Note: the PDK is modified. The flow below ran on IHP SG13G2 with a modified .lib file, in which the cells' delays, pin capacitances and power were randomly rescaled. The results are therefore not those of the original IHP SG13G2. The other PDK files (.lef, .gds, wire RC) are unchanged.

<file path="config.mk">
export PLATFORM = ihp-sg13g2
export DESIGN_NAME = qpu_exu_qevt_sched
export DESIGN_NICKNAME = d
export VERILOG_FILES = /design/src/rtl/qpu_exu_qevt_sched.sv
export SDC_FILE = /design/constraint.sdc
export NUM_CORES = 1
export LEC_CHECK = 0
export BUFFER_PORTS_ARGS = -buffer_cell sg13g2_buf_1
export CAP_MARGIN = 10
export CORE_UTILIZATION = 48
export DETAILED_ROUTE_END_ITERATION = 8
export LIB_FILES = /design/modified/sg13g2_stdcell_typ_1p20V_25C.lib
export PLACE_DENSITY = 0.68
export RECOVER_POWER = 100
export SYNTH_ARGS = -nofsm -noshare
export SYNTH_HDL_FRONTEND = slang
export SYNTH_SLANG_ARGS = --single-unit
</file>
<file path="constraint.sdc">
create_clock -name clk -period 2.39 [get_ports clk]
set_clock_uncertainty 0.1 [all_clocks]
set_input_delay 0.478 -clock clk [delete_from_list [all_inputs] [get_ports clk]]
set_output_delay 0.478 -clock clk [all_outputs]
set_load 0.01 [all_outputs]
</file>
<file path="src/rtl/qpu_exu_qevt_sched.sv">
// Timed event scheduler: in-order queue of QIU events, released as a registered strobe in the cycle the
// timeline equals tdata (2 cycles minimum after push); evt_i_ready drops when full, output has no backpressure.
module qpu_exu_qevt_sched #(
  parameter int EDATA_W = 64,
  parameter int OPR_W   = 10,
  parameter int TIME_W  = 32,
  parameter int DEPTH   = 4
) (
  input  logic               clk,
  input  logic               rst_n,
  input  logic               evt_i_valid,
  output logic               evt_i_ready,
  input  logic [EDATA_W-1:0] evt_i_edata,
  input  logic [OPR_W-1:0]   evt_i_oprand,
  input  logic [TIME_W-1:0]  evt_i_tdata,
  input  logic               tmr_en,
  input  logic               tmr_clr,
  output logic [TIME_W-1:0]  tmr_o_time,
  output logic               evt_o_valid,
  output logic [EDATA_W-1:0] evt_o_edata,
  output logic [OPR_W-1:0]   evt_o_oprand,
  output logic               late_o,
  input  logic               late_clr,
  output logic               q_empty_o
);

  localparam int AW = $clog2(DEPTH);

  typedef enum logic [1:0] {IDLE, WAIT, FIRE} state_t;

  state_t             state, state_nxt;
  logic [EDATA_W-1:0] q_edata  [DEPTH];
  logic [OPR_W-1:0]   q_oprand [DEPTH];
  logic [TIME_W-1:0]  q_tdata  [DEPTH];
  logic [AW-1:0]      rd_ptr, wr_ptr, rd_ptr_inc;
  logic [AW:0]        cnt, cnt_nxt;
  logic [TIME_W-1:0]  tmr, tmr_nxt;
  logic               push, pop, full;
  logic               head_due, next_due, head_late;
  logic               late;

  // Due means on-time or late: the wrap-aware difference is non-negative.
  function automatic logic is_due(input logic [TIME_W-1:0] now, input logic [TIME_W-1:0] td);
    logic [TIME_W-1:0] d;
    d = now - td;
    return ~d[TIME_W-1];
  endfunction

  function automatic logic is_late(input logic [TIME_W-1:0] now, input logic [TIME_W-1:0] td);
    logic [TIME_W-1:0] d;
    d = now - td;
    return (d != '0) && ~d[TIME_W-1];
  endfunction

  assign full        = (cnt == (AW+1)'(DEPTH));
  assign evt_i_ready = ~full;
  assign push        = evt_i_valid & evt_i_ready;
  assign pop         = (state == FIRE);
  assign cnt_nxt     = cnt + (AW+1)'(push) - (AW+1)'(pop);
  assign rd_ptr_inc  = rd_ptr + AW'(1);

  // Decisions are taken against next cycle's timeline so the registered strobe lands on tdata.
  always_comb begin
    tmr_nxt = tmr;
    if (tmr_clr)     tmr_nxt = '0;
    else if (tmr_en) tmr_nxt = tmr + TIME_W'(1);
  end

  assign head_due  = is_due(tmr_nxt, q_tdata[rd_ptr]);
  assign next_due  = is_due(tmr_nxt, q_tdata[rd_ptr_inc]);
  assign head_late = is_late(tmr, q_tdata[rd_ptr]);

  always_ff @(posedge clk or negedge rst_n) begin
    if (!rst_n) begin
      state  <= IDLE;
      tmr    <= '0;
      rd_ptr <= '0;
      wr_ptr <= '0;
      cnt    <= '0;
      late   <= 1'b0;
    end else begin
      state <= state_nxt;
      tmr   <= tmr_nxt;
      cnt   <= cnt_nxt;
      if (push) wr_ptr <= wr_ptr + AW'(1);
      if (pop)  rd_ptr <= rd_ptr_inc;
      if (pop && head_late) late <= 1'b1;
      else if (late_clr)    late <= 1'b0;
    end
  end

  always_ff @(posedge clk) begin
    if (push) begin
      q_edata[wr_ptr]  <= evt_i_edata;
      q_oprand[wr_ptr] <= evt_i_oprand;
      q_tdata[wr_ptr]  <= evt_i_tdata;
    end
  end

  // FIRE may chain into FIRE so a second due entry issues on the very next cycle.
  always_comb begin
    state_nxt = state;
    case (state)
      IDLE: if (push) state_nxt = WAIT;
      WAIT: if (head_due) state_nxt = FIRE;
      FIRE: begin
        if (cnt >= (AW+1)'(2) && next_due) state_nxt = FIRE;
        else if (cnt_nxt != '0)            state_nxt = WAIT;
        else                               state_nxt = IDLE;
      end
      default: state_nxt = IDLE;
    endcase
  end

  always_comb begin
    evt_o_valid  = 1'b0;
    evt_o_edata  = '0;
    evt_o_oprand = '0;
    if (state == FIRE) begin
      evt_o_valid  = 1'b1;
      evt_o_edata  = q_edata[rd_ptr];
      evt_o_oprand = q_oprand[rd_ptr];
    end
  end

  assign tmr_o_time = tmr;
  assign late_o     = late;
  assign q_empty_o  = (cnt == '0) && (state == IDLE);

endmodule

</file>
<file path="ihp-sg13g2_excerpts/config.mk">
# Some lines of ihp-sg13g2/config.mk
# A value set with ?= is a default, which the design's own settings replace.
export DONT_USE_CELLS += \
sg13g2_lgcp_1 \
sg13g2_sighold \
sg13g2_slgcp_1 \
sg13g2_dfrbp_2
export IO_PLACER_V ?= Metal2
export IO_PLACER_H ?= Metal3
export MIN_ROUTING_LAYER    ?= Metal2
export MAX_ROUTING_LAYER    ?= Metal5
</file>
<file path="ihp-sg13g2_excerpts/tech.lef">
# Some lines of ihp-sg13g2/lef/sg13g2_tech.lef
LAYER Metal2
  TYPE ROUTING ;
  DIRECTION VERTICAL ;
  PITCH 0.48 ;
  WIDTH 0.20 ;
END Metal2
LAYER Metal3
  TYPE ROUTING ;
  DIRECTION HORIZONTAL ;
  PITCH 0.42 ;
  WIDTH 0.20 ;
END Metal3
LAYER Metal4
  TYPE ROUTING ;
  DIRECTION VERTICAL ;
  PITCH 0.48 ;
  WIDTH 0.20 ;
END Metal4
LAYER Metal5
  TYPE ROUTING ;
  DIRECTION HORIZONTAL ;
  PITCH 0.42 ;
  WIDTH 0.20 ;
END Metal5
# Some lines of ihp-sg13g2/lef/sg13g2_stdcell.lef
SITE CoreSite
  CLASS CORE ;
  SIZE 0.48 BY 3.78 ;
END CoreSite
</file>
<file path="ihp-sg13g2_excerpts/setRC.tcl">
# Some lines of ihp-sg13g2/setRC.tcl
# kohm/um and pF/um, for estimates until the routed wires are extracted.
set_layer_rc -layer Metal2 -resistance 2.53519E-03 -capacitance 1.69121E-04
set_layer_rc -layer Metal3 -resistance 1.54329E-03 -capacitance 1.82832E-04
set_layer_rc -layer Metal4 -resistance 6.31424E-04 -capacitance 1.66454E-04
set_layer_rc -layer Metal5 -resistance 6.84051E-04 -capacitance 8.57431E-05
set_wire_rc -signal -resistance 2.07259E-03 -capacitance 1.73072E-04
set_wire_rc -clock -resistance 2.48603E-03 -capacitance 1.44812E-04
</file>
<file path="ihp-sg13g2_excerpts/modified/cells.lib">
/* modified .lib (not the original values) */
/* Excerpt of the modified library that the flow read. Cells: for some kinds of gate, the type with
   the most instances after synthesis of the first run. It also covers part of the worst setup path
   after synthesis of the first run. Some of that path's arcs have their delay table, with only the
   index points near the path's slews and loads. Of an arc's conditions, only those that set its
   delay on the path are kept. Further tables are examples, with their first few index points only.
   Everything else is left out. */
/* /design/modified/sg13g2_stdcell_typ_1p20V_25C.lib (modified) */
library (sg13g2_stdcell_typ_1p20V_25C) {
  delay_model : table_lookup;
  capacitive_load_unit (1,pf);
  leakage_power_unit : "1pW";
  time_unit : "1ns";
  voltage_unit : "1V";
  input_threshold_pct_fall : 50;
  input_threshold_pct_rise : 50;
  nom_voltage : 1.2;
  output_threshold_pct_fall : 50;
  output_threshold_pct_rise : 50;
  slew_lower_threshold_pct_fall : 20;
  slew_lower_threshold_pct_rise : 20;
  slew_upper_threshold_pct_fall : 80;
  slew_upper_threshold_pct_rise : 80;
  power_lut_template (POWER_7x7ds1) {
    variable_1 : input_transition_time;
    variable_2 : total_output_net_capacitance;
  }
  lu_table_template (TIMING_DELAY_7x7ds1) {
    variable_1 : input_net_transition;
    variable_2 : total_output_net_capacitance;
  }
  power_lut_template (passive_POWER_7x1ds1) {
    variable_1 : input_transition_time;
  }
  cell (sg13g2_a21oi_1) {
    area : 9.072;
    cell_leakage_power : 69.831;
    pin (Y) {
      direction : "output";
      function : "!((A1*A2)+B1)";
      max_capacitance : 0.3;
      timing () {
        related_pin : "A1";
        timing_sense : negative_unate;
        timing_type : combinational;
        cell_rise (TIMING_DELAY_7x7ds1) {
          index_1 ("0.0186, 0.0966");
          index_2 ("0.001, 0.0234, 0.039");
          values ( \
            "0.0239242, 0.0911385, 0.137055", \
            "0.0370504, 0.107693, 0.153826" \
          );
        }
      }
    }
    pin (A1) {
      direction : "input";
      capacitance : 0.00379754;
    }
    pin (A2) {
      direction : "input";
      capacitance : 0.00384236;
    }
    pin (B1) {
      direction : "input";
      capacitance : 0.00362665;
    }
  }
  cell (sg13g2_and2_1) {
    area : 9.072;
    cell_leakage_power : 77.0616;
    pin (X) {
      direction : "output";
      function : "(A*B)";
      max_capacitance : 0.3;
      timing () {
        related_pin : "B";
        timing_sense : positive_unate;
        timing_type : combinational;
        cell_fall (TIMING_DELAY_7x7ds1) {
          index_1 ("0.0186, 0.0966, 0.174");
          index_2 ("0.001, 0.0234, 0.039");
          values ( \
            "0.0331802, 0.0637011, 0.0826297", \
            "0.0525776, 0.0837092, 0.102716", \
            "0.0652655, 0.0971249, 0.116196" \
          );
        }
      }
    }
    pin (A) {
      direction : "input";
      capacitance : 0.00305107;
    }
    pin (B) {
      direction : "input";
      capacitance : 0.00304334;
    }
  }
  cell (sg13g2_buf_1) {
    area : 7.2576;
    cell_leakage_power : 61.7775;
    pin (X) {
      direction : "output";
      function : "A";
      max_capacitance : 0.3;
    }
    pin (A) {
      direction : "input";
      capacitance : 0.00278397;
    }
  }
  cell (sg13g2_buf_16) {
    area : 45.36;
    pin (X) {
      direction : "output";
      function : "A";
      max_capacitance : 4.8;
      timing () {
        related_pin : "A";
        timing_sense : positive_unate;
        timing_type : combinational;
        cell_rise (TIMING_DELAY_7x7ds1) {
          index_1 ("0.0186, 0.0966");
          index_2 ("0.001, 0.3744");
          values ( \
            "0.0397384, 0.0922588", \
            "0.0664631, 0.119831" \
          );
        }
      }
    }
    pin (A) {
      direction : "input";
      capacitance : 0.0209714;
    }
  }
  cell (sg13g2_buf_2) {
    area : 9.072;
    pin (X) {
      direction : "output";
      function : "A";
      max_capacitance : 0.6;
      timing () {
        related_pin : "A";
        timing_sense : positive_unate;
        timing_type : combinational;
        cell_rise (TIMING_DELAY_7x7ds1) {
          index_1 ("0.0186, 0.0966, 0.174");
          index_2 ("0.001, 0.0468, 0.078, 0.1296");
          values ( \
            "0.0398085, 0.0896034, 0.120677, 0.171762", \
            "0.066391, 0.116953, 0.147992, 0.199042", \
            "0.0835904, 0.135205, 0.166291, 0.217404" \
          );
        }
      }
    }
    pin (A) {
      direction : "input";
      capacitance : 0.00322169;
    }
  }
  cell (sg13g2_buf_8) {
    area : 23.5872;
    pin (X) {
      direction : "output";
      function : "A";
      max_capacitance : 2.4;
      timing () {
        related_pin : "A";
        timing_sense : positive_unate;
        timing_type : combinational;
        cell_rise (TIMING_DELAY_7x7ds1) {
          index_1 ("0.0186, 0.0966, 0.174");
          index_2 ("0.001, 0.1872");
          values ( \
            "0.039668, 0.0913848", \
            "0.0665117, 0.119063", \
            "0.083976, 0.137922" \
          );
        }
      }
    }
    pin (A) {
      direction : "input";
      capacitance : 0.0105359;
    }
  }
  cell (sg13g2_dfrbpq_1) {
    area : 48.9888;
    cell_leakage_power : 270.573;
    pin (Q) {
      direction : "output";
      function : "IQ";
      max_capacitance : 0.3;
      timing () {
        related_pin : "CLK";
        timing_sense : non_unate;
        timing_type : rising_edge;
        cell_rise (TIMING_DELAY_7x7ds1) {
          index_1 ("0.0186, 0.0966");
          index_2 ("0.001, 0.0234, 0.039");
          values ( \
            "0.12505, 0.177245, 0.211898", \
            "0.155106, 0.207762, 0.242507" \
          );
        }
      }
    }
    pin (CLK) {
      direction : "input";
      capacitance : 0.0026312;
      internal_power () {
        rise_power (passive_POWER_7x1ds1) {
          index_1 ("0.0186, 0.0966");
          values ( \
            "0.00596527, 0.00575667" \
          );
        }
      }
    }
    pin (D) {
      direction : "input";
      capacitance : 0.00134864;
    }
    pin (RESET_B) {
      direction : "input";
      capacitance : 0.00483233;
    }
    ff (IQ,IQN) {
      clear : "RESET_B'";
      clocked_on : "CLK";
      next_state : "D";
    }
  }
  cell (sg13g2_inv_1) {
    area : 5.4432;
    cell_leakage_power : 32.1316;
    pin (Y) {
      direction : "output";
      function : "!(A)";
      max_capacitance : 0.3;
      timing () {
        related_pin : "A";
        timing_sense : negative_unate;
        timing_type : combinational;
        cell_rise (TIMING_DELAY_7x7ds1) {
          index_1 ("0.0186, 0.0966");
          index_2 ("0.001, 0.0234");
          values ( \
            "0.0185082, 0.0764072", \
            "0.0358501, 0.114641" \
          );
        }
      }
    }
    pin (A) {
      direction : "input";
      capacitance : 0.00387106;
    }
  }
  cell (sg13g2_mux2_1) {
    area : 18.144;
    cell_leakage_power : 182.291;
    pin (X) {
      direction : "output";
      function : "(!S*A0)+(S*A1)";
      max_capacitance : 0.3;
      internal_power () {
        related_pin : "S";
        rise_power (POWER_7x7ds1) {
          index_1 ("0.0186, 0.0966, 0.174");
          index_2 ("0.001, 0.0234, 0.039");
          values ( \
            "0.00771525, 0.00803876, 0.00806214", \
            "0.00763762, 0.00794472, 0.00799436", \
            "0.0076111, 0.00785802, 0.00791038" \
          );
        }
      }
    }
    pin (A0) {
      direction : "input";
      capacitance : 0.00264152;
    }
    pin (A1) {
      direction : "input";
      capacitance : 0.00274038;
    }
    pin (S) {
      direction : "input";
      capacitance : 0.00479779;
    }
  }
  cell (sg13g2_mux4_1) {
    area : 38.1024;
    pin (X) {
      direction : "output";
      function : "(A0*(!S0*!S1))+(A1*(S0*!S1))+(A2*(!S0*S1))+(A3*(S0*S1))";
      max_capacitance : 0.3;
      timing () {
        related_pin : "S0";
        timing_sense : negative_unate;
        timing_type : combinational;
        when : "(A2 * !A3 * S1)";
        cell_fall (TIMING_DELAY_7x7ds1) {
          index_1 ("0.0966, 0.174");
          index_2 ("0.001, 0.0234");
          values ( \
            "0.14769, 0.198596", \
            "0.163602, 0.214452" \
          );
        }
      }
    }
    pin (A0) {
      direction : "input";
      capacitance : 0.00264328;
    }
    pin (A1) {
      direction : "input";
      capacitance : 0.00262175;
    }
    pin (A2) {
      direction : "input";
      capacitance : 0.002642;
    }
    pin (A3) {
      direction : "input";
      capacitance : 0.00270067;
    }
    pin (S0) {
      direction : "input";
      capacitance : 0.00783634;
    }
    pin (S1) {
      direction : "input";
      capacitance : 0.00476715;
    }
  }
  cell (sg13g2_nand2_1) {
    area : 7.2576;
    cell_leakage_power : 45.4975;
    pin (Y) {
      direction : "output";
      function : "!(A*B)";
      max_capacitance : 0.3;
      timing () {
        related_pin : "A";
        timing_sense : negative_unate;
        timing_type : combinational;
        cell_rise (TIMING_DELAY_7x7ds1) {
          index_1 ("0.0186, 0.0966");
          index_2 ("0.001, 0.0234, 0.039");
          values ( \
            "0.0136308, 0.0521162, 0.0780576", \
            "0.0262234, 0.0777078, 0.104575" \
          );
        }
      }
    }
    pin (A) {
      direction : "input";
      capacitance : 0.00268391;
    }
    pin (B) {
      direction : "input";
      capacitance : 0.00276965;
    }
  }
  cell (sg13g2_nor2_1) {
    area : 7.2576;
    cell_leakage_power : 43.9495;
    pin (Y) {
      direction : "output";
      function : "!(A+B)";
      max_capacitance : 0.3;
      timing () {
        related_pin : "A";
        timing_sense : negative_unate;
        timing_type : combinational;
        cell_rise (TIMING_DELAY_7x7ds1) {
          index_1 ("0.0186, 0.0966, 0.174");
          index_2 ("0.001, 0.0234, 0.039");
          values ( \
            "0.0213934, 0.0881877, 0.133975", \
            "0.0334614, 0.10406, 0.150002", \
            "0.0400187, 0.11791, 0.164437" \
          );
        }
      }
    }
    pin (A) {
      direction : "input";
      capacitance : 0.00370963;
    }
    pin (B) {
      direction : "input";
      capacitance : 0.00356125;
    }
  }
  cell (sg13g2_o21ai_1) {
    area : 9.072;
    cell_leakage_power : 48.1232;
    pin (Y) {
      direction : "output";
      function : "!((A1+A2)*B1)";
      max_capacitance : 0.3;
      timing () {
        related_pin : "A1";
        timing_sense : negative_unate;
        timing_type : combinational;
        cell_rise (TIMING_DELAY_7x7ds1) {
          index_1 ("0.0186, 0.0966");
          index_2 ("0.001, 0.0234, 0.039");
          values ( \
            "0.0360944, 0.120759, 0.178731", \
            "0.0514881, 0.138257, 0.196383" \
          );
        }
      }
      internal_power () {
        related_pin : "B1";
        rise_power (POWER_7x7ds1) {
          index_1 ("0.0186, 0.0966");
          index_2 ("0.001, 0.0234, 0.039");
          values ( \
            "0.000966638, 0.00125977, 0.00125542", \
            "0.000879099, 0.00112505, 0.00114729" \
          );
        }
      }
    }
    pin (A1) {
      direction : "input";
      capacitance : 0.00320297;
    }
    pin (A2) {
      direction : "input";
      capacitance : 0.00317357;
    }
    pin (B1) {
      direction : "input";
      capacitance : 0.00304915;
    }
  }
  cell (sg13g2_or2_1) {
    area : 9.072;
    cell_leakage_power : 70.0859;
    pin (X) {
      direction : "output";
      function : "(A+B)";
      max_capacitance : 0.3;
      timing () {
        related_pin : "A";
        timing_sense : positive_unate;
        timing_type : combinational;
        cell_rise (TIMING_DELAY_7x7ds1) {
          index_1 ("0.0186, 0.0966, 0.174");
          index_2 ("0.001, 0.0234");
          values ( \
            "0.0417114, 0.0905323", \
            "0.0692125, 0.118421", \
            "0.0869478, 0.136799" \
          );
        }
      }
    }
    pin (A) {
      direction : "input";
      capacitance : 0.00353031;
    }
    pin (B) {
      direction : "input";
      capacitance : 0.00328488;
    }
  }
  cell (sg13g2_tiehi) {
    area : 7.2576;
    cell_leakage_power : 20.9038;
    pin (L_HI) {
      direction : "output";
      function : "1";
    }
  }
  cell (sg13g2_xnor2_1) {
    area : 14.5152;
    cell_leakage_power : 120.756;
    pin (Y) {
      direction : "output";
      function : "!(A^B)";
      max_capacitance : 0.3;
      timing () {
        related_pin : "A";
        timing_sense : non_unate;
        timing_type : combinational;
        cell_rise (TIMING_DELAY_7x7ds1) {
          index_1 ("0.0186, 0.0966, 0.174");
          index_2 ("0.001, 0.0234");
          values ( \
            "0.0271981, 0.0932075", \
            "0.0409689, 0.109291", \
            "0.0495236, 0.123184" \
          );
        }
      }
    }
    pin (A) {
      direction : "input";
      capacitance : 0.00590288;
    }
    pin (B) {
      direction : "input";
      capacitance : 0.00534273;
    }
  }
}
</file>
# results with the modified .lib
After elaboration in Yosys (flattened, before gate mapping)
Memories as Yosys holds them, arrays and structs flattened.
Cells that the tools add are included.
Operators by class
  add/subtract/negate cells: 8
  magnitude comparators: 1
  equality and inequality tests: 5
  multiplexer cells: 14
  bitwise operators: 4
  reductions and logical operators: 10
Operators with widths (number)
  subtractor 32 bit: 3
  2-to-1 mux 32 bit: 2
  2-to-1 mux 64 bit: 1
  adder 32 x 1 -> 32 bit, second input constant: 1
  nonzero test 32 bit: 1
  2-to-1 mux 10 bit: 1
  2-to-1 mux 1 bit: 6
  2-to-1 mux 2 bit: 3
  case mux 2 bit (3 select lines): 1
  adder 2 x 1 -> 2 bit, second input constant: 2
  logical AND 1 bit: 4
  != test 2 bit, second input constant: 2
  adder 3 x 1 -> 3 bit: 1
  == test 3 bit, second input constant: 1
  >= comparator 3 x 2 -> 1 bit, second input constant: 1
  zero test 3 bit: 1
  inverter 1 bit: 3
  nonzero test 3 bit: 1
  subtractor 3 x 1 -> 3 bit: 1
  == test 2 x 1 -> 1 bit, second input constant: 1
  == test 2 bit, second input constant: 1
  zero test 2 bit: 1
  AND reduction 2 bit: 1
  nonzero test 2 bit: 1
  bitwise AND 1 bit: 1
Storage, ports and cells
  bits in registers: 42
  memory bits (writable): 424
  output and inout bits: 110
  memories kept: 3
Memories
  q_edata: words 4, bits a word 64, read ports 1, clocked after memory_dff 0, wr ports 1, RTL line 32  | logic [EDATA_W-1:0] q_edata [DEPTH];
  q_tdata: words 4, bits a word 32, read ports 2, clocked after memory_dff 0, wr ports 1, RTL line 34  | logic [TIME_W-1:0] q_tdata [DEPTH];
  q_oprand: words 4, bits a word 10, read ports 1, clocked after memory_dff 0, wr ports 1, RTL line 33  | logic [OPR_W-1:0] q_oprand [DEPTH];

Depth between registers and ports, before layout
Gate-level depths: netlist of the first run.
  depth after elaboration: 9
  depth in mapped cells: 25
  mapped depth without buffers: 17

Worst setup path before layout of the first run
Ideal clock, no wire load.
  path kind: register -> output
  from: register rd_ptr[1]
  to: output evt_o_edata[14]
  arrival: 1.431 ns
  data required time: 1.812 ns
  path slack: 0.381 ns
  cell stages (with the launch flop): 16
  path buffers: 13
  path through: dfrbpq_1 > buf_16 > buf_8 > buf_8 > buf_8 > buf_8 > buf_8 > buf_8 > buf_8 > buf_2 > buf_4 > buf_2 > buf_2 > buf_2 > mux4_1 > and2_1
Between the ends
  longest elaborated chain between the ends: 2
Ends and longest elaborated chain
  from (decl): RTL line 35  | logic [AW-1:0] rd_ptr, wr_ptr, rd_ptr_inc;
  from (signal assigned): RTL line 86  | if (pop) rd_ptr <= rd_ptr_inc;
  memory read (4 x 64 bit)
  2-to-1 mux 64 bit: RTL line 119  | if (state == FIRE) begin
  to (decl): RTL line 20  | output logic [EDATA_W-1:0] evt_o_edata,
Every way passes these cells.

Worst setup path after layout of the first run
  from: register rd_ptr[1]
  to: output evt_o_edata[5]
The elaborated chain is that of the path after synthesis.

The excerpt's cells in the synthesized netlist of the first run
Instances and area
  dfrbpq_1: number 466, area 22828.8 µm²
  mux2_1: number 449, area 8146.7 µm²
  mux4_1: number 115, area 4381.8 µm²
  buf_1: number 113, area 820.1 µm²
  nor2_1: number 107, area 776.6 µm²
  o21ai_1: number 105, area 952.6 µm²
  and2_1: number 99, area 898.1 µm²
  a21oi_1: number 88, area 798.3 µm²
  nand2_1: number 82, area 595.1 µm²
  inv_1: number 74, area 402.8 µm²
  xnor2_1: number 48, area 696.7 µm²
  buf_2: number 34, area 308.4 µm²
  buf_8: number 17, area 401.0 µm²
  or2_1: number 15, area 136.1 µm²
  buf_16: number 2, area 90.7 µm²
  tiehi: number 1, area 7.3 µm²
  types not in the excerpt (24): number 313, area 3512.0 µm²
  total: number 2128, area 45753.0 µm²

Slew, load and delay along the worst setup path after synthesis of the first run
Ideal clock, no wire load.
Launch
  path kind: register -> output
  clock arrival at the launching flip-flop: 0.0000 ns
Arc by arc
  dfrbpq_1: timing arc CLK -> Q, edges rise -> rise, slew at the input 0.0000 ns, load 0.0213 pF, cell delay 0.1651 ns, arrival at the output 0.1651 ns
  buf_16: timing arc A -> X, edges rise -> rise, slew at the input 0.0761 ns, load 0.0600 pF, cell delay 0.0678 ns, arrival at the output 0.2330 ns
  buf_8: timing arc A -> X, edges rise -> rise, slew at the input 0.0222 ns, load 0.0764 pF, cell delay 0.0619 ns, arrival at the output 0.2949 ns
  buf_8: timing arc A -> X, edges rise -> rise, slew at the input 0.0362 ns, load 0.0653 pF, cell delay 0.0636 ns, arrival at the output 0.3585 ns
  buf_8: timing arc A -> X, edges rise -> rise, slew at the input 0.0327 ns, load 0.0809 pF, cell delay 0.0668 ns, arrival at the output 0.4253 ns
  buf_8: timing arc A -> X, edges rise -> rise, slew at the input 0.0380 ns, load 0.0472 pF, cell delay 0.0592 ns, arrival at the output 0.4845 ns
  buf_8: timing arc A -> X, edges rise -> rise, slew at the input 0.0266 ns, load 0.0640 pF, cell delay 0.0599 ns, arrival at the output 0.5444 ns
  buf_8: timing arc A -> X, edges rise -> rise, slew at the input 0.0320 ns, load 0.0632 pF, cell delay 0.0616 ns, arrival at the output 0.6060 ns
  buf_8: timing arc A -> X, edges rise -> rise, slew at the input 0.0319 ns, load 0.0318 pF, cell delay 0.0528 ns, arrival at the output 0.6588 ns
  buf_2: timing arc A -> X, edges rise -> rise, slew at the input 0.0212 ns, load 0.0408 pF, cell delay 0.0840 ns, arrival at the output 0.7429 ns
  buf_4: timing arc A -> X, edges rise -> rise, slew at the input 0.0657 ns, load 0.0501 pF, cell delay 0.0969 ns, arrival at the output 0.8398 ns
  buf_2: timing arc A -> X, edges rise -> rise, slew at the input 0.0475 ns, load 0.0433 pF, cell delay 0.0959 ns, arrival at the output 0.9357 ns
  buf_2: timing arc A -> X, edges rise -> rise, slew at the input 0.0693 ns, load 0.0631 pF, cell delay 0.1236 ns, arrival at the output 1.0593 ns
  buf_2: timing arc A -> X, edges rise -> rise, slew at the input 0.0974 ns, load 0.0934 pF, cell delay 0.1634 ns, arrival at the output 1.2227 ns
  mux4_1: timing arc S0 -> X, edges rise -> fall, slew at the input 0.1408 ns, load 0.0030 pF, cell delay 0.1613 ns, arrival at the output 1.3839 ns
  and2_1: timing arc B -> X, edges fall -> fall, slew at the input 0.0249 ns, load 0.0100 pF, cell delay 0.0470 ns, arrival at the output 1.4310 ns
At the end point
  arrival: 1.4310 ns
  data required time: 1.8120 ns
  path slack: 0.3810 ns

# results with the modified .lib
==> results of run 1 <==
## critical path, delay by kind of cell, from the launching register on
kind	cells	cell delay, ns
buffers and inverters	7	0.85
flip-flops	1	0.30
multiplexers	1	0.19
AND/OR/NAND/NOR	1	0.05
## logic make-up after synthesis
family,Yosys count,share of synthesized area (%)
XOR/XNOR,61,1.94
buffers and inverters,254,4.86
flip-flops,466,49.9
AO/OA/AOI/OAI,259,5.70
AND/OR/NAND/NOR,523,10.2
multiplexers,564,27.4
other,1,0.0159
## metrics by stage
step                      cell area (um^2)  total power, W  util (%)
after floorplan                      48800          0.0184         -
after global placement               50200          0.0209      53.2
after detailed placement             50200          0.0213      53.2
after CTS                            53900          0.0290      57.1
after global routing                 53800          0.0305      57.1
final                                53800          0.0288      57.1
## cells in the final DEF (no fill, tap or decap)
| master | Yosys | layout |
|---|---|---|
| sg13g2_or3_1 | 4 | 4 |
| sg13g2_xor2_1 | 13 | 13 |
| sg13g2_buf_4 | 13 | 1 |
| sg13g2_nor2_2 | 4 | 3 |
| sg13g2_nand3_1 | 41 | 41 |
| sg13g2_a21oi_1 | 88 | 88 |
| sg13g2_nor4_2 | 3 | 2 |
| sg13g2_and4_1 | 6 | 6 |
| sg13g2_nand3b_1 | 7 | 7 |
| sg13g2_nor3_1 | 46 | 48 |
| sg13g2_and3_1 | 7 | 7 |
| sg13g2_mux2_1 | 449 | 449 |
| sg13g2_dfrbpq_1 | 466 | 466 |
| sg13g2_xnor2_1 | 48 | 48 |
| sg13g2_nor2_1 | 107 | 108 |
| sg13g2_a22oi_1 | 19 | 19 |
| sg13g2_or2_1 | 15 | 15 |
| sg13g2_buf_1 | 113 | 399 |
| sg13g2_nand4_1 | 19 | 19 |
| sg13g2_mux4_1 | 115 | 115 |
| sg13g2_nor3_2 | 3 | 1 |
| sg13g2_buf_16 | 2 | 82 |
| sg13g2_o21ai_1 | 105 | 105 |
| sg13g2_buf_2 | 34 | 12 |
| sg13g2_and3_2 | 1 | 1 |
| sg13g2_inv_4 | 1 | 2 |
| sg13g2_a21o_1 | 18 | 18 |
| sg13g2_nor2b_1 | 14 | 14 |
| sg13g2_nand2_1 | 82 | 82 |
| sg13g2_nor2b_2 | 1 | 1 |
| sg13g2_nand2b_1 | 44 | 44 |
| sg13g2_or4_1 | 8 | 8 |
| sg13g2_nor4_1 | 11 | 12 |
| sg13g2_buf_8 | 17 | 4 |
| sg13g2_and2_1 | 99 | 99 |
| sg13g2_inv_1 | 74 | 74 |
| sg13g2_nand2_2 | 1 | 1 |
| sg13g2_a221oi_1 | 26 | 26 |
| sg13g2_tiehi | 1 | 424 |
| sg13g2_a21oi_2 | 3 | 3 |
## flip-flops by register name, indices dropped and copies added, names as in the netlist
name,cells
cnt,3
late_o,1
q_edata,256
q_oprand,40
q_tdata,128
rd_ptr,2
state,2
tmr_o_time,32
wr_ptr,2
## layout make-up
class,count,area share (%)
Clock buffer,81,6.83
Inverter,75,0.769
Tie cell,424,5.72
Multi-Input combinational cell,1407,38.4
Sequential cell,466,42.4
Clock inverter,1,0.0202
Timing Repair Buffer,417,5.87
## synth_stat cells
library cell / n
sg13g2_buf_4: 13
sg13g2_nor2b_2: 1
sg13g2_nor2_2: 4
sg13g2_and3_2: 1
sg13g2_nand2_2: 1
sg13g2_a21o_1: 18
sg13g2_and2_1: 99
sg13g2_dfrbpq_1: 466
sg13g2_nor3_2: 3
sg13g2_a22oi_1: 19
sg13g2_a21oi_1: 88
sg13g2_nand3_1: 41
sg13g2_buf_8: 17
sg13g2_nand3b_1: 7
sg13g2_xnor2_1: 48
sg13g2_buf_16: 2
sg13g2_mux4_1: 115
sg13g2_nand4_1: 19
sg13g2_nor4_1: 11
sg13g2_buf_1: 113
sg13g2_nand2b_1: 44
sg13g2_mux2_1: 449
sg13g2_and4_1: 6
sg13g2_nand2_1: 82
sg13g2_buf_2: 34
sg13g2_nor4_2: 3
sg13g2_and3_1: 7
sg13g2_xor2_1: 13
sg13g2_a221oi_1: 26
sg13g2_inv_4: 1
sg13g2_nor3_1: 46
sg13g2_nor2b_1: 14
sg13g2_or3_1: 4
sg13g2_a21oi_2: 3
sg13g2_or4_1: 8
sg13g2_nor2_1: 107
sg13g2_tiehi: 1
sg13g2_inv_1: 74
sg13g2_or2_1: 15
sg13g2_o21ai_1: 105
## power breakdown
group / internal (W) / switching [W]
clock: 0.00498 / 0.00257
combinational: 0.00559 / 0.00580
sequential: 0.00846 / 0.00140
## worst max-delay path by stage
stage | slack [ns] | startpoint | endpoint
final | 0.18 | rd_ptr[1]$_DFFE_PN0P_ | evt_o_edata[5]
after global routing | 0.05 | rd_ptr[1]$_DFFE_PN0P_ | evt_o_edata[5]
after CTS | 0.13 | rd_ptr[1]$_DFFE_PN0P_ | evt_o_oprand[4]
after detailed placement | 0.17 | tmr_en | state[1]$_DFFE_PN0P_
after global placement | 0.23 | tmr_en | state[1]$_DFFE_PN0P_
after floorplan | 0.38 | rd_ptr[1]$_DFFE_PN0P_ | evt_o_edata[14]
## layer usage
metal | up-vias | part of all wire, % | track usage, %
Metal1 | 9189 | - | -
Metal2 | 8190 | 52 | 23.3
Metal3 | 436 | 45 | 16.1
Metal4 | 4 | 3.0 | 0.122
Metal5 | - | 0.015 | 0
==> reports/results.env, run 1 <==
STATUS='finished with violations'
FAILED_CHECKS='fanout limit'
ROUTE.DETAILED.DRC=0
CLOCK.FMAX_MHz=453
DRT.ANTENNA.VIOLATING_NETS=0
N_ANTENNA_CELL=0
MIN-DELAY-PATH-CLASS='flip-flop to flip-flop'
CRITICALPATHCATEGORY='flip-flop to output port'
SLEW_HEADROOM_PCT=82.4
DRIVE_ABOVE_1_SHARE_PCT=3.94
POST_DRT_WL_PER_CELL_UM=30.9
POSTROUTEWIRELENGTH_MM=88.8
SYN-INSTANCE-COUNT=2128
ROUTEDLENGTHMETAL2_MM=46.1
YOSYSWARNINGS=1
TIMING.CRITICAL_PATH.CELLS='buf_8, buf_16, buf_2, buf_1, buf_2, buf_2, mux4_1, and2_1, buf_1'
CTS_NUM_SINKS=466
P_R_AREA_GROWTH_VS_SYN_PCT=17.7
IO_BUFFERS=221
ROUTE.DETAILED.VIAS_PER_INST=6.21
MAXCAPVIOLATIONS=0
SYN_AREA_PER_CELL_UM2=21.5
GRT_PASS1_WL_MM=135
R2R_END='late_o$_DFFE_PN0P_'
GRT_ANTENNA_BEFORE_REPAIR=0
SYNTH.FF_LATCH_COUNT=466
PLACED_CELLS_INCL_TAPS=2789
PATH_COMMON_CELL='sg13g2_buf_2'
WORST_SLACK_NS=0.181
LAYOUT_MIN_CYCLE_TIME_NS=2.21
CTS_TREE='done'
DIEAREA_MM2=0.118
CTS.HOLD.BUFFERS_ADDED=0
SYNTH_CELL_TYPE_COUNT=40
DR_TOTAL_VIAS=17800
VDD_IR_DROP_MAX_mV=7.84
MAX_STAGE_DELAY_NS=0.30
CLKTRANSATPATHREGS_NS=0.02
CTS-RESIZED-GATES=0
FINAL.HOLD.WORST_SLACK_NS=0.126
CORE.ROWCOUNT=81
TRACK_USAGE_PCT=9.72
PATH_MAX_FANOUT=8
FP.DIEW_UM=344
WORST-R2R-CELL-COUNT=19
FF_LATCH_AREA_MM2=0.0228
CTS_SETUP_BUFFERS=0
WORST_TRAN_PIN_VALUE_NS=0.443
PLACEMENT.SETUP.WORST_SLACK_NS=0.168
FIRST_GLOBAL_VIAS=18600
HP-START='q_edata[1][44]$_DFFE_PP_'
METAL3ROUTEDLENGTH_MM=40.1
SYNTH_TOP_AREA_SHARE_PCT=49.9
CLKLATENCYLATEPIN_NS=0.23
NUM-NETS-FINAL=2979
DESIGN.CORE.AREA_MM2=0.0944
CRIT_REQUIRED_NS=1.81
PLACE.GP.CONGESTION=0.528
GRT_START_MAX_NET_PINS=17
PIN_COUNT=222
SYN-CELL-AREA_MM2=0.0458
FILL_CELLS=4758
DP.FINAL_HPWL_MM=69.2
REGTOREGSTARTPOINT='rd_ptr[1]$_DFFE_PN0P_'
POWER.DENSITY_mW_PER_MM2=535
CLK_ROOT_BUFFER_CELL='sg13g2_buf_16'
TIMING.FINAL.CRIT_SHARE_PCT=92.4
SYNTH-SEQ-AREA-SHARE_PCT=49.9
MAX_FANOUT_VIOLATION_COUNT=1
CP-END-KIND='output port'
ENDPOINT_WITH_THE_WORST_HOLD_SLACK='q_edata[1][44]$_DFFE_PP_'
HOLD_PATH_DEPTH=1
CTSLONGESTPATHBUFFERS=3
FINAL-SETUP-VIOL-COUNT=0
WORST_SETUP_START_KIND='flip-flop'
START_UTIL_PCT=48.5
DRTITER0DRC=978
CRITICAL_PATH_ARRIVAL_NS=1.63
ROUTED-WL-METAL4_MM=2.62
POWER.LEAKAGE_nW=1200
DEPTH_OF_THE_CTS_H_TREE=4
TIMING_MAX_TRANSITION_VIOLATIONS_FINAL=0
CELL_WITH_THE_LARGEST_STAGE_DELAY_ON_THE_WORST_PATH='sg13g2_dfrbpq_1'
FINALHOLDVIOLCOUNT=0
SETUP-TNS-FINAL_NS=0
LAYOUT.CELLS.NON_FILLER=2871
GRT-OVFL-TOTAL=0
MULTIINPUTGATEAREA_MM2=0.0207
CHIPHEIGHT_UM=344
DR.PASS1.ITERS=7
SYNTH_TOP_CELL_BY_AREA='sg13g2_dfrbpq_1'
SYNTH_TOP_CELLS_BY_AREA='sg13g2_dfrbpq_1 (50%), sg13g2_mux2_1 (18%), sg13g2_mux4_1 (9.6%)'
TAPCELLCOUNT=0
R2R_SLACK_NS=0.22
TRITONCTS.NUM_BUFFERS=76
RSZ_0062_RAISED_AFTER_GLOBAL_ROUTING='no'
(Power assumes the default switching activity.)
==> run 2, diff against run 1 <==
--- a/config.mk
+++ b/config.mk
@@ -6,11 +6,12 @@
 export NUM_CORES = 1
 export LEC_CHECK = 0
 export BUFFER_PORTS_ARGS = -buffer_cell sg13g2_buf_1
-export CAP_MARGIN = 10
-export CORE_UTILIZATION = 48
+export CELL_PAD_IN_SITES_DETAIL_PLACEMENT = 2
+export CELL_PAD_IN_SITES_GLOBAL_PLACEMENT = 2
+export CORE_UTILIZATION = 44
 export DETAILED_ROUTE_END_ITERATION = 8
 export LIB_FILES = /design/modified/sg13g2_stdcell_typ_1p20V_25C.lib
-export PLACE_DENSITY = 0.68
+export PLACE_DENSITY_LB_ADDON = 0.1
 export RECOVER_POWER = 100
 export SYNTH_ARGS = -nofsm -noshare
 export SYNTH_HDL_FRONTEND = slang
# results with the modified .lib
==> run 2 against run 1 <==
Effect of this change:
- the run still ends with fanout limit unresolved
- sequential cell count is the same
- global-route usage is 0.58 points higher
- maximum frequency up 1.1%
- clock power rose by 0.8%
- routed wire length rose by 14%
- worst setup slack better by 0.025 ns
- sequential share of layout area increased by 0.084 points
- critical path depth decreased by 2
- cell area is 0.20% lower
- via count down 1.2%
- power is 1.2% higher
- non-clock buffer count up 1
- largest power group unchanged
==> reports/results.env, run 2 (synthesis gave the netlist of run 1 again) <==
TIMING.FINAL.CRIT_SHARE_PCT=91.4  # -1.0 points
GRT-OVFL-TOTAL=0  # unchanged
TRITONCTS.NUM_BUFFERS=76  # unchanged
DR_TOTAL_VIAS=17600  # -1.2%
DEPTH_OF_THE_CTS_H_TREE=4  # unchanged
WORST_SETUP_START_KIND='flip-flop'
GRT_PASS1_WL_MM=153  # +14%
POST_DRT_WL_PER_CELL_UM=35.1  # +13%
PLACE.GP.CONGESTION=0.536  # +1.4%
CTS_TREE='done'
PWR-SHARE-COMB_PCT=39.9  # +0.4 points
STATUS='finished with violations'
DPL_CELL_AREA_MM2=0.0501  # -0.23%
ROUTE.DETAILED.DRC=0  # unchanged
DRIVE_ABOVE_1_SHARE_PCT=3.66  # -0.28 points
FIRST_GLOBAL_VIAS=20000  # +7.3%
LAYOUT_MIN_CYCLE_TIME_NS=2.18  # -0.0245 ns
AREA_OF_ALL_PLACED_CELLS_WITHOUT_FILLERS_MM2=0.0537  # -0.20%
CHIPHEIGHT_UM=357  # +4.0%
LARGEST_REG_FLOPS=256  # unchanged
SETUP-TNS-FINAL_NS=0  # unchanged
DRTITER0DRC=721  # -26%
START_UTIL_PCT=44.7  # -3.8 points
CRIT_REQUIRED_NS=1.81  # about the same
POSTROUTEWIRELENGTH_MM=101  # +14%
LAYOUT_TOP_REGISTERS='q_edata (256), q_tdata (128), q_oprand (40)'
CRITICAL_PATH_ARRIVAL_NS=1.61  # -0.02 ns
DP.FINAL_HPWL_MM=79.5  # +15%
SWITCHING_SHARE_PCT=35.0  # +1.1 points
FAILED_CHECKS='fanout limit'
PIN_COUNT=222  # unchanged
GRT_START_MAX_NET_PINS=17  # unchanged
MIN-DELAY-PATH-CLASS='flip-flop to flip-flop'
DR.PASS1.ITERS=5  # -2
CORE.ROWCOUNT=84  # +3.7%
PATH_MAX_FANOUT=8  # unchanged
FP.DIEW_UM=357  # +4.0%
GRT_ANTENNA_BEFORE_REPAIR=0  # unchanged
CTS_NUM_SINKS=466  # unchanged
DRT.ANTENNA.VIOLATING_NETS=0  # unchanged
TAPCELLCOUNT=0  # unchanged
MULTIINPUTGATEAREA_MM2=0.0207  # unchanged
FF_LATCH_AREA_MM2=0.0228  # unchanged
RSZ_0062_RAISED_AFTER_GLOBAL_ROUTING='no'
FILL_CELLS=5990  # +26%
FINAL_COMMON_CELL='sg13g2_dfrbpq_1'
IO_BUFFERS=221  # unchanged
VDD_IR_DROP_MAX_mV=12.6  # +60%
P_R_AREA_GROWTH_VS_SYN_PCT=17.4
MAX_FANOUT_VIOLATION_COUNT=1  # unchanged
WORST_TRAN_PIN_VALUE_NS=0.449  # +0.00676 ns
POWER_FRAC_SEQ_PCT=34.0  # -0.2 points
CRITICALPATHCATEGORY='flip-flop to output port'
DIEAREA_MM2=0.128  # +8.1%
POWER_REPORT.INTERNAL_TOTAL_W=0.0189  # -0.47%
TRACK_USAGE_PCT=10.3  # +0.58 points
POWER.LEAKAGE_nW=1350  # +12%
N_ANTENNA_CELL=0  # unchanged
LARGEST-REGISTER='q_edata'
CTS_SETUP_BUFFERS=0  # unchanged
CLOCK.FMAX_MHz=458  # +1.1%
CP-END-KIND='output port'
MOST-COMMON-LAYOUT-CELLS='sg13g2_dfrbpq_1 (466), sg13g2_mux2_1 (449), sg13g2_tiehi (424), sg13g2_buf_1 (408), sg13g2_mux4_1 (115)'
CLKTRANSATPATHREGS_NS=0.02  # about the same
CLKLATENCYLATEPIN_NS=0.24  # about the same
NETSWITCHINGPOWER_W=0.0102  # +4.6%
MAXCAPVIOLATIONS=0  # unchanged
CTSLONGESTPATHBUFFERS=3  # unchanged
TIMING_MAX_TRANSITION_VIOLATIONS_FINAL=0  # unchanged
DESIGN.CORE.AREA_MM2=0.102  # +8.4%
FINALHOLDVIOLCOUNT=0  # unchanged
NUM-NETS-FINAL=2980  # +0.034%
POWER.DENSITY_mW_PER_MM2=543  # +1.4%
R2R_SLACK_NS=0.24  # +0.02 ns
CLKPWRFRAC_PCT=26.1  # about the same
ROUTE.DETAILED.VIAS_PER_INST=6.13  # -1.2%
SLEW_HEADROOM_PCT=82.1  # -0.27 points
FINAL-SETUP-VIOL-COUNT=0  # unchanged
CLK_ROOT_BUFFER_CELL='sg13g2_buf_16'
==> run 2: layout make-up <==
class,count,share of cell area [%]
flip-flops and latches,466,42.5
multi-input cells,1407,38.5
inverters,75,0.770
clock inverters,1,0.0203
clock buffers,81,6.84
repair buffers,418,5.68
tie cells,424,5.73
==> run 2: metrics by stage <==
step / hold slack, ns / total power (W) / instances / utilization, % / setup WS [ns]
2_1_floorplan: 0.117 / 0.0184 / 2551 / - / 0.381
3_3_place_gp: 0.120 / 0.0210 / 2790 / 49.0 / 0.238
3_5_place_dp: 0.125 / 0.0216 / 2790 / 49.0 / 0.210
4_1_cts: 0.130 / 0.0294 / 2872 / 52.6 / 0.0667
5_1_grt: 0.131 / 0.0310 / 2872 / 52.5 / 0.0511
6_report: 0.127 / 0.0292 / 2872 / 52.5 / 0.206
==> run 2: metal layers <==
layer	vias to the layer above	GRT usage (%)	wire (um)	share of wire [%]
Metal5	-	0	0	0
Metal4	0	0.119	972	0.96
Metal3	119	17.3	46500	46
Metal2	8286	24.4	53300	53
Metal1	9205	-	-	-
==> run 2: path summary, 6_finish.rpt <==
kind / from / end / cells past startpoint
worst max register to register: rd_ptr[1]$_DFFE_PN0P_ / late_o$_DFFE_PN0P_ / 19
max in group asynchronous: rst_n / tmr_o_time[30]$_DFF_PN0_ / 2
worst max-delay path: rd_ptr[1]$_DFFE_PN0P_ / evt_o_edata[48] / 7
worst min-delay path: q_edata[0][11]$_DFFE_PP_ / q_edata[0][11]$_DFFE_PP_ / 1
worst min register to register: q_edata[0][11]$_DFFE_PP_ / q_edata[0][11]$_DFFE_PP_ / 1
min in group asynchronous: rst_n / tmr_o_time[22]$_DFF_PN0_ / 1
==> run 2: timing repair <==
action                     CTS  global route
resized for setup            0             1
setup endpoints to repair    0             8
hold buffers                 0             0
==> run 2: power by group through the flow <==
stage / combinational, W / sequential [W] / clock (W)
6_report: 0.0116 / 0.00991 / 0.00761
5_1_grt: 0.0128 / 0.0102 / 0.00797
3_5_place_dp: 0.0116 / 0.00996 / 0
4_1_cts: 0.0118 / 0.00995 / 0.00768
2_1_floorplan: 0.00915 / 0.00930 / 0
3_3_place_gp: 0.0113 / 0.00974 / 0
==> run 2: critical path: stages, from the launching register on <==
cell	delay, ns
sg13g2_dfrbpq_1	0.20
sg13g2_buf_2	0.15
sg13g2_buf_1	0.21
sg13g2_buf_1	0.20
sg13g2_buf_1	0.28
sg13g2_mux4_1	0.22
sg13g2_and2_1	0.05
sg13g2_buf_1	0.06
